$ cat src/rtl/arb_pkg.sv
// arb_pkg: arbiter state encoding and default sizing shared by the shared-register arbiter.
package arb_pkg;
    typedef enum logic [1:0] {IDLE, GRANT, LOCKED} state_t;
    localparam int NREQ_DEF  = 4;
    localparam int WIDTH_DEF = 4;
endpackage

$ cat src/rtl/rr_pick.sv
// rr_pick: combinational round-robin picker returning a one-hot winner starting the search at ptr.
module rr_pick #(
    parameter int NREQ = 4
) (
    input  logic [NREQ-1:0]         req,
    input  logic [$clog2(NREQ)-1:0] ptr,
    input  logic [NREQ-1:0]         excl,
    output logic [NREQ-1:0]         win,
    output logic                    valid
);
    logic [NREQ-1:0] w_eli;
    logic [NREQ-1:0] w_rot;
    logic [NREQ-1:0] w_first;
    assign w_eli   = req & ~excl;
    // rotate so ptr sits at bit 0, take the lowest set bit, then rotate back
    assign w_rot   = NREQ'({2{w_eli}} >> ptr);
    assign w_first = w_rot & (~w_rot + 1'b1);
    assign win     = NREQ'(({2{w_first}} << ptr) >> NREQ);
    assign valid   = |w_eli;
endmodule

$ cat src/rtl/reg_share_arbiter.sv
// reg_share_arbiter: round-robin write arbiter for one shared register with registered grant/enable/data.
// Define ARB_LOCK_EN to enable the LOCKED ownership-hold state driven by the lock inputs.
module reg_share_arbiter
    import arb_pkg::*;
#(
    parameter int NREQ  = NREQ_DEF,
    parameter int WIDTH = WIDTH_DEF
) (
    input  logic                    clk,
    input  logic                    rst,
    input  logic [NREQ-1:0]         req,
    input  logic [NREQ-1:0]         lock,
    input  logic [NREQ*WIDTH-1:0]   wdata,
    output logic [NREQ-1:0]         gnt,
    output logic                    reg_en,
    output logic [WIDTH-1:0]        reg_din,
    output logic [$clog2(NREQ)-1:0] owner,
    output logic                    busy
);
    localparam int PW = $clog2(NREQ);
    state_t           r_state;
    logic [PW-1:0]    r_ptr;
    logic [PW-1:0]    r_owner;
    logic [NREQ-1:0]  r_gnt;
    logic             r_en;
    logic [WIDTH-1:0] r_din;
    logic [NREQ-1:0]  w_excl;
    logic [NREQ-1:0]  w_win;
    logic             w_valid;
    logic [PW-1:0]    w_idx;
    logic [PW-1:0]    w_ptr_nxt;
    logic [WIDTH-1:0] w_win_data;
    assign w_excl = (r_state == GRANT) ? r_gnt : '0;
    rr_pick #(.NREQ(NREQ)) u_pick (
        .req   (req),
        .ptr   (r_ptr),
        .excl  (w_excl),
        .win   (w_win),
        .valid (w_valid)
    );
    always_comb begin
        w_idx = '0;
        for (int k = 0; k < NREQ; k++)
            w_idx = w_win[k] ? PW'(k) : w_idx;
    end
    assign w_ptr_nxt  = (w_idx == PW'(NREQ - 1)) ? '0 : w_idx + 1'b1;
    assign w_win_data = wdata[w_idx*WIDTH +: WIDTH];
`ifdef ARB_LOCK_EN
    logic             w_own_req;
    logic             w_own_lock;
    logic [WIDTH-1:0] w_own_data;
    assign w_own_req  = req[r_owner];
    assign w_own_lock = lock[r_owner];
    assign w_own_data = wdata[r_owner*WIDTH +: WIDTH];
`else
    logic w_unused_lock;
    assign w_unused_lock = ^lock;
`endif
    always_ff @(posedge clk or posedge rst) begin
        if (rst) begin
            r_state <= IDLE;
            r_ptr   <= '0;
            r_owner <= '0;
            r_gnt   <= '0;
            r_en    <= 1'b0;
            r_din   <= '0;
        end else begin
`ifdef ARB_LOCK_EN
            // while locked the grant stays put and the owner's req/data pass through registered
            if (r_state != IDLE && w_own_lock) begin
                r_state <= LOCKED;
                r_en    <= w_own_req;
                r_din   <= w_own_data;
            end else if (r_state == LOCKED) begin
                r_state <= IDLE;
                r_gnt   <= '0;
                r_en    <= 1'b0;
            end else
`endif
            if (w_valid) begin
                r_state <= GRANT;
                r_gnt   <= w_win;
                r_en    <= 1'b1;
                r_din   <= w_win_data;
                r_owner <= w_idx;
                r_ptr   <= w_ptr_nxt;
            end else begin
                r_state <= IDLE;
                r_gnt   <= '0;
                r_en    <= 1'b0;
            end
        end
    end
    assign gnt     = r_gnt;
    assign reg_en  = r_en;
    assign reg_din = r_din;
    assign owner   = r_owner;
    assign busy    = |r_gnt;
endmodule

$ cat config.mk
export PLATFORM = ihp-sg13g2
export DESIGN_NAME = reg_share_arbiter
export DESIGN_NICKNAME = d
export VERILOG_FILES = /design/src/rtl/arb_pkg.sv /design/src/rtl/rr_pick.sv /design/src/rtl/reg_share_arbiter.sv
export SDC_FILE = /design/constraint.sdc
export NUM_CORES = 1
export LEC_CHECK = 0
export ABC_AREA = 1
export BUFFER_PORTS_ARGS = -buffer_cell sg13g2_buf_2
export CORE_AREA = 20 20 83 86
export CTS_BUF_LIST = sg13g2_buf_8
export CTS_CLUSTER_SIZE = 5
export DETAILED_ROUTE_END_ITERATION = 16
export DIE_AREA = 0 0 103 106
export PLACE_DENSITY = 0.81
export SLEW_MARGIN = 20
export SYNTH_ARGS = -nofsm -noshare
export SYNTH_HDL_FRONTEND = slang
export SYNTH_SLANG_ARGS = --single-unit
export TNS_END_PERCENT = 5
$ cat constraint.sdc
create_clock -name clk -period 1.3 [get_ports clk]
set_input_delay 0.26 -clock clk [delete_from_list [all_inputs] [get_ports clk]]
set_output_delay 0.26 -clock clk [all_outputs]
set_load 0.005 [all_outputs]
==> impl_metrics.yaml, run 1 <==
sta:
  setup_ws_ns: -0.1532
  slew_violations: 0
  drv_fanout: 0
  setup_viol: 7
  worst_pin_slew_ns: 0.2068
  tns_ns: -0.7589
  holdWs_ns: 0.2898
  min_period_over_period_pct: 111.8
  skew_ns: 0.001335
  hold_viol: 0
  max_freq_ghz: 0.6882
  grt_setup_unrepaired: "yes"
  slew_headroom_pct: 91.75
  finalCriticalPeriod_ns: 1.453
min_path:
  holdPathStages: 2
  holdCritStartpoint: "reg_din[0]"
  worstHoldEndpoint: "reg_din[0]"
  hp-class: "reg2reg"
yosys:
  synth_cell_type_count: 20
  seq_area_frac_synth_pct: 35.93
  synthCells: 143
  synth_area_per_cell_um2: 12.40
  yosys.area_share.simple_pct: 51.28
  synth.net_count: 169
  muxShareOfSynthArea_pct: 0
  synth_area_um2: 1773
  synth_seq_cells: 13
  synth_warnings: 1
  synth_comb_area_leader: "simple AND/OR/NAND/NOR gates"
  synth_flop_cell: "dfrbpq_1"
  synth_xor_xnor_area_share_pct: 0
  synth_compound_area_share_pct: 4.811
die:
  die_w_um: 103
  core_area_um2: 3774
  dieArea_um2: 10920
  num_rows: 16
  tapCellCount: 0
  start_util_pct: 46.97
  ios: 38
  die_height_um: 106
global_routing:
  grt_max_degree: 9
  overflow: 0
  grt.metal3_usage_pct: 7.538
  grtUsagemetal2_pct: 17.79
  first_global_vias: 1126
  use_metal4_pct: 0
  grt_pass1_wl_um: 7185
  grt_antenna_before_repair: 0
  busiest_layer: "Metal2"
  grtUsageTotal_pct: 5.934
critical_path:
  cp.required_ns: 1.31
  cp_max_fo: 6
  start_kind: "register"
  cp-end-kind: "register"
  r2r-start: "r_state[0]"
  crit_type: "reg2reg"
  crit_arrival_ns: 1.47
  reg2reg_slack_ns: -0.15
  r2r.worst_path.cells: 16
  r2r_end: "reg_din[2]"
routing:
  first_pass_iters: 4
  wl_metal4_um: 275
  drc: 0
  wire_per_inst_um: 20.52
  viasPerCell: 5.657
  drt-metal2-wl_um: 2403
  final_antenna_net_count: 0
  vias: 1222
  drt_iter0_drc: 80
  wl_um: 4432
  wl_metal3_um: 1754
clock_tree:
  cts-root-buf: "buf_8"
  ctsHoldBuffers: 0
  clock_sinks: 13
  path_clk_slew_ns: 0.03
  clk_latency_ns: 0.13
  numCtsBuffers: 3
  cts.htree.levels: 1
  clock_path_buffers: 2
  cts_tree: "built"
finish:
  area_growth_pct: 39.00
  nFillCells: 218
  fin_util_pct: 65.29
  stdcell_count: 216
  nNetsFinal: 243
  drive_gt1_share_pct: 32.41
  antenna_cells: 0
place:
  place_inst: 205
  gp_congestion: 0.5641
  hpwlAfterDp_um: 3623
  port_buffers: 33
outcome:
  violations: "setup timing"
  status: "finished, violations left"
flow_run:
  cap_violations: 0
worst max-delay path by stage:
stage	startpoint	end	slack, ns	depth (start not counted)
4_1_cts	r_state[0]	reg_din[0]	-0.12	16
3_5_place_dp	req[1]	reg_din[0]	-0.23	18
6_report	r_state[0]	reg_din[2]	-0.15	16
3_3_place_gp	req[1]	reg_din[1]	-0.16	18
2_1_floorplan	req[1]	reg_din[0]	0.01	16
5_1_grt	r_state[0]	reg_din[2]	-0.28	16
metal layers:
layer | vias up | part of all wire (%)
Metal1 | 625 | -
Metal2 | 535 | 54
Metal3 | 62 | 40
Metal4 | 0 | 6.2
Metal5 | - | 0
flip-flops by register name (all words and copies together), names as in the netlist:
| signal | flops |
|---|---|
| owner | 2 |
| gnt | 4 |
| reg_din | 4 |
| r_ptr | 2 |
| r_state | 1 |
worst max-delay path, stage by stage, from the launching register on:
cell,delay [ns]
dfrbpq_2,0.23
nand2_2,0.08
nand3_1,0.07
nand2_1,0.08
nand2_1,0.06
nand2_2,0.07
nor2_2,0.07
nand3_1,0.11
nand3_1,0.08
nand2_2,0.09
nand2_2,0.05
buf_2,0.09
nand2b_1,0.07
nand3_1,0.04
nand2_1,0.06
nand2_1,0.04
nand2_1,0.04
cell type report:
| class | instances | area [um^2] | share of cell area (%) |
|---|---|---|---|
| clock buffer | 3 | 70.76 | 2.872 |
| timing repair buffer | 73 | 620.5 | 25.18 |
| clock inverter | 1 | 5.443 | 0.2209 |
| multi-input combinational | 112 | 1049 | 42.56 |
| inverter | 14 | 78.02 | 3.166 |
| sequential | 13 | 640.5 | 25.99 |
metrics by stage:
step / cell area, um^2 / setup slack (ns)
after floorplan: 1787 / 0.01146
after global placement: 2292 / -0.1611
after detailed placement: 2292 / -0.2270
after CTS: 2433 / -0.1173
after global routing: 2464 / -0.2829
final: 2464 / -0.1532
synthesized netlist by cell type, types with 3 or more instances:
master / n / area [um^2]
nand3b_1: 4 / 50.80
nand2b_1: 8 / 72.58
nand2_1: 41 / 297.6
inv_1: 13 / 70.76
a21oi_1: 5 / 45.36
and2_1: 3 / 27.22
dfrbpq_1: 13 / 636.9
nand2_2: 8 / 87.09
nand3_1: 33 / 299.4
cells by family after synthesis:
| logic type | count (synthesis) |
|---|---|
| AOI/OAI and AO/OA | 8 |
| buffers and inverters | 18 |
| DFF | 13 |
| and+or+nand+nor | 104 |
placed cells by master, fill, tap and decap left out:
cell      count
and3_1        1
dfrbpq_2      2
dfrbpq_1     11
and2_1        3
nor2_2        2
buf_4         1
a21oi_1       3
inv_1        14
nand3b_1      4
nand2_1      29
buf_8         4
nor3_1        2
buf_2        37
nor2_1        1
nand2b_1      8
nand3_1      33
inv_2         1
nand2_2      20
or4_1         1
a21oi_2       3
a21o_1        2
buf_1        34
what timing repair did:
item,4_1_cts,5_1_grt
endpoints found under the setup margin,6,10
endpoints found under the hold margin,0,0
setup buffers,5,2
resized for setup,9,4
pin swaps,6,8
Power of run 1 is left out: the tool's default activity adds up to more than one toggle a clock period on the data nets, which glitch-free logic cannot reach.
==> run 2: changes to the inputs <==
Settings changed: CELL_PAD_IN_SITES_DETAIL_PLACEMENT set to 1, CELL_PAD_IN_SITES_GLOBAL_PLACEMENT set to 1, CORE_AREA 20 20 83 86 to 20 20 93 96, DIE_AREA 0 0 103 106 to 0 0 113 116, GPL_ROUTABILITY_DRIVEN set to 0, PLACE_DENSITY 0.81 to 0.82.
==> run 2 against run 1 <==
Effect of this change: the flow still finishes with violations (setup timing); first-iteration DRC count rose by 46%; via count fell by 5.2%; final area rose by 2.2%; clock skew barely moved; sequential share of layout area fell by 0.56 points; fmax fell by 1.2%; cell count rose by 2.8%; non-clock buffer count rose by 6; global-route usage fell by 1.0 points.
==> impl_metrics.yaml, run 2 (synthesized netlist as in run 1, its figures left out) <==
die:
  die_w_um: 113
  die_height_um: 116
  start_util_pct: 34.05
  dieArea_um2: 13110
  tapCellCount: 0
  core_area_um2: 5206
  ios: 38
  num_rows: 19
sta:
  skew_ns: 0.001645
  max_freq_ghz: 0.6797
  setup_ws_ns: -0.1713
  grt_setup_unrepaired: "yes"
  hold_viol: 0
  drv_fanout: 0
  worst_pin_slew_ns: 0.1790
  setup_viol: 8
  min_period_over_period_pct: 113.2
  finalCriticalPeriod_ns: 1.471
  slew_headroom_pct: 92.86
  slew_violations: 0
clock_tree:
  cts-root-buf: "buf_8"
  clock_path_buffers: 2
  numCtsBuffers: 3
  cts.htree.levels: 1
  clock_sinks: 13
  cts_tree: "built"
  path_clk_slew_ns: 0.03
  clk_latency_ns: 0.13
outcome:
  status: "finished, violations left"
  violations: "setup timing"
global_routing:
  overflow: 0
  grt_max_degree: 9
  grt_antenna_before_repair: 0
  first_global_vias: 1230
  grt_pass1_wl_um: 7444
  grtUsageTotal_pct: 4.910
place:
  dpl_cell_area_um2: 2315
  port_buffers: 33
  hpwlAfterDp_um: 3895
routing:
  viasPerCell: 5.221
  wl_um: 4836
  drc: 0
  drt_iter0_drc: 117
  wl_metal3_um: 1926
  final_antenna_net_count: 0
  first_pass_iters: 4
  drt-metal2-wl_um: 2883
  vias: 1159
  wl_metal4_um: 26
  wire_per_inst_um: 21.78
critical_path:
  cp_slowest_stage_delay_ns: 0.23
  cp_num_buf_inv: 1
  path_cells: "nand2_2 > nand3_1 > nand2_1 > nand2_1 > nand2_1 > nor2_2 > nand3_1 > nand3_1 > nand2_2 > nand2_2 > buf_2 > nand2b_1 > nand3_1 > nand2_1 > nand2_1 > nand2_1"
  start_kind: "register"
  crit_type: "reg2reg"
  crit_cells: 16
  crit_path_start: "r_state[0]"
  crit_path_frequent_cell: "nand2_1"
  cp_max_fo: 6
  r2r-start: "r_state[0]"
  cp-end-kind: "register"
  crit_family: "simple AND/OR/NAND/NOR gates"
  critPathSlowestCell: "dfrbpq_2"
  r2r.worst_path.cells: 16
  crit_arrival_ns: 1.48
  cp.required_ns: 1.31
flow_run:
  cap_violations: 0
finish:
  final_cell_mix: "buf_2 (38), buf_1 (38), nand2_1 (33), nand3_1 (33), nand2_2 (16)"
  drive_gt1_share_pct: 31.53
  design_area_um2: 2518
  area_growth_pct: 42.07
  antenna_cells: 0
  nNetsFinal: 249
min_path:
  hp-class: "reg2reg"
  holdCritStartpoint: "reg_din[0]"
  holdPathStages: 2
==> run 2: changes by cell type in the layout (fill, tap and decap cells not counted), sizes merged <==
cell / change
buf: +6
==> run 2: metrics by stage <==
step	setup TNS, ns	utilization, %	worst slack [ns]	cells	hold slack (ns)
2_1_floorplan	0	-	0.01146	143	0.2752
3_3_place_gp	-0.8130	44.48	-0.1803	206	0.2813
3_5_place_dp	-1.272	44.48	-0.2276	206	0.2839
4_1_cts	-0.6518	47.47	-0.1398	218	0.2919
5_1_grt	-2.321	48.38	-0.3254	222	0.3055
6_report	-0.9303	48.38	-0.1713	222	0.2894
==> run 2: worst register-to-register path: stages (launching register included) <==
cell      delay (ns)
dfrbpq_2        0.23
nand2_2         0.10
nand3_1         0.07
nand2_1         0.08
nand2_1         0.04
nand2_1         0.08
nor2_2          0.08
nand3_1         0.10
nand3_1         0.09
nand2_2         0.09
nand2_2         0.05
buf_2           0.10
nand2b_1        0.06
nand3_1         0.04
nand2_1         0.06
nand2_1         0.05
nand2_1         0.05
==> run 2: path summary, 6_finish.rpt <==
| kind | end | slack, ns |
|---|---|---|
| min in group asynchronous | reg_din[2] | 0.47 |
| worst max-delay path | reg_din[2] | -0.17 |
| max in group asynchronous | gnt[0] | 0.58 |
| worst max register to register | reg_din[2] | -0.17 |
| worst min-delay path | reg_din[0] | 0.29 |
| worst min register to register | reg_din[0] | 0.29 |
==> run 2: final cells by class <==
| type | instances | area, um^2 |
|---|---|---|
| multi-input combinational | 112 | 1034 |
| fill | 417 | 2687 |
| clock buffer | 3 | 70.76 |
| inverter | 14 | 85.28 |
| clock inverter | 1 | 5.443 |
| sequential | 13 | 640.5 |
| timing repair buffer | 79 | 682.2 |
==> run 2: repair_timing <==
action | CTS | global route
hold buffers | 0 | 0
pin swaps | 10 | 7
hold endpoints to repair | 0 | 0
endpoints found under the setup margin | 8 | 11
setup buffers | 8 | 4
resized for setup | 7 | 6
==> run 2: routing by layer <==
layer	share of wire, %	global-route usage [%]
Metal4	0.54	0
Metal2	60	13.19
Metal3	40	7.103
Metal5	0	0
Power of run 2 is left out for the same reason.
==> run 3: changes to the inputs <==
Settings changed: CORE_AREA 20 20 93 96 to 20 20 85 104, DIE_AREA 0 0 113 116 to 0 0 105 124.
==> run 3 against run 2 <==
Effect of this change: the run still ends with setup timing unresolved; largest cell class unchanged; die area fell by 0.67%; critical path type unchanged; clock skew increased by 0.0012 ns; global-route usage is 0.32 points higher.
==> impl_metrics.yaml, run 3 (synthesized netlist as in run 1, its figures left out) <==
clock_tree:
  cts-root-buf: "buf_8"
  numCtsBuffers: 3
  clock_path_buffers: 2
  clock_sinks: 13
  clk_latency_ns: 0.13
  ctsHoldBuffers: 0
  cts.htree.levels: 1
  cts_tree: "built"
  path_clk_slew_ns: 0.03
sta:
  drv_fanout: 0
  worst_pin_slew_ns: 0.2083
  slew_violations: 0
  hold_viol: 0
  finalCriticalPeriod_ns: 1.506
  setup_ws_ns: -0.2056
  max_freq_ghz: 0.6642
  grt_setup_unrepaired: "yes"
  slew_headroom_pct: 91.69
  setup_viol: 8
  skew_ns: 0.002877
  min_period_over_period_pct: 115.8
critical_path:
  reg2reg_slack_ns: -0.21
  cp_max_fo: 6
  r2r_end: "reg_din[2]"
  cp.required_ns: 1.31
  cp-end-kind: "register"
  start_kind: "register"
  cp_num_buf_inv: 1
  critPathSlowestCell: "dfrbpq_2"
  r2r-start: "r_state[0]"
  crit_family: "simple AND/OR/NAND/NOR gates"
  r2r.worst_path.cells: 16
  cp_slowest_stage_delay_ns: 0.23
  crit_path_frequent_cell: "nand2_2"
  crit_arrival_ns: 1.52
  path_cells: "nand2_2 > nand3_1 > nand2_1 > nand2_2 > nand2_2 > nor2_2 > nand3_1 > nand3_1 > nand2_2 > nand2_2 > buf_4 > nand2b_1 > nand3_1 > nand2_1 > nand2_2 > nand2_1"
  crit_type: "reg2reg"
place:
  place_inst: 209
  dpl_cell_area_um2: 2306
  dp_slack_ns: -0.2689
  hpwlAfterDp_um: 4202
  port_buffers: 33
finish:
  multiInputGateArea_um2: 1038
  design_area_um2: 2451
  antenna_cells: 0
  nFillCells: 428
  layout_commonest_cell: "buf_2"
  fin_util_pct: 47.65
  ff_latch_area_um2: 640.5
  nNetsFinal: 244
  stdcell_count: 217
  drive_gt1_share_pct: 31.80
  area_growth_pct: 38.28
  final_cell_mix: "buf_2 (40), nand2_1 (34), nand3_1 (33), buf_1 (33), nand2_2 (15)"
routing:
  viasPerCell: 5.516
  drc: 0
  vias: 1197
  top_layer: "Metal4"
  final_antenna_net_count: 0
  drt-metal2-wl_um: 3000
  wl_metal3_um: 1865
  drt_iter0_drc: 63
  wire_per_inst_um: 23.21
  wl_metal4_um: 170
  wl_um: 5037
  first_pass_iters: 4
min_path:
  holdPathStages: 2
  hp-class: "reg2reg"
  holdCritStartpoint: "owner[0]"
  worstHoldEndpoint: "owner[0]"
global_routing:
  grt_max_degree: 9
  grt_antenna_before_repair: 0
  overflow: 0
  first_global_vias: 1242
  grtUsageTotal_pct: 5.228
  grt_pass1_wl_um: 7646
die:
  ios: 38
  core_area_um2: 5144
  die_w_um: 105
  dieArea_um2: 13020
  die_height_um: 124
  tapCellCount: 0
  num_rows: 21
  start_util_pct: 34.46
flow_run:
  cap_violations: 0
outcome:
  status: "finished, violations left"
  violations: "setup timing"
==> run 3: worst max-delay path by stage <==
| stage | slack, ns | startpoint | cells after the start | to |
|---|---|---|---|---|
| 3_5_place_dp | -0.27 | req[1] | 18 | reg_din[2] |
| 4_1_cts | -0.20 | r_state[0] | 16 | reg_din[0] |
| 5_1_grt | -0.37 | r_state[0] | 16 | reg_din[0] |
| 2_1_floorplan | 0.01 | req[1] | 16 | reg_din[0] |
| 3_3_place_gp | -0.20 | req[1] | 17 | reg_din[2] |
| 6_report | -0.21 | r_state[0] | 16 | reg_din[2] |
==> run 3: timing repair <==
action | 4_1_cts | 5_1_grt
setup buffers | 2 | 2
cloned | 0 | 0
resized for setup | 4 | 8
pin swaps | 8 | 9
endpoints found under the setup margin | 8 | 11
==> run 3: routing by layer <==
layer | track usage [%] | up-vias
Metal4 | 0.5168 | 0
Metal2 | 14.62 | 545
Metal1 | - | 623
Metal3 | 6.796 | 29
Metal5 | 0 | -
==> run 3: worst reg2reg max path, stage by stage, from the launching register on <==
cell      delay, ns
dfrbpq_2       0.23
nand2_2        0.09
nand3_1        0.09
nand2_1        0.08
nand2_2        0.04
nand2_2        0.09
nor2_2         0.08
nand3_1        0.11
nand3_1        0.07
nand2_2        0.08
nand2_2        0.06
buf_4          0.10
nand2b_1       0.07
nand3_1        0.05
nand2_1        0.07
nand2_2        0.04
nand2_1        0.05
==> run 3: cell type report <==
class / instances / share of cell area [%]
flip-flops and latches: 13 / 26.13
multi-input cells: 112 / 42.34
inverters: 14 / 3.257
repair buffers: 74 / 25.17
clock buffers: 3 / 2.887
clock inverters: 1 / 0.2221
==> run 3: stage by stage <==
step	hold WS, ns	TNS [ns]
6_report	0.2952	-1.030
5_1_grt	0.3180	-2.373
4_1_cts	0.2971	-0.8769
3_5_place_dp	0.2852	-1.361
3_3_place_gp	0.2817	-0.8944
2_1_floorplan	0.2752	0
Power of run 3 is left out for the same reason.
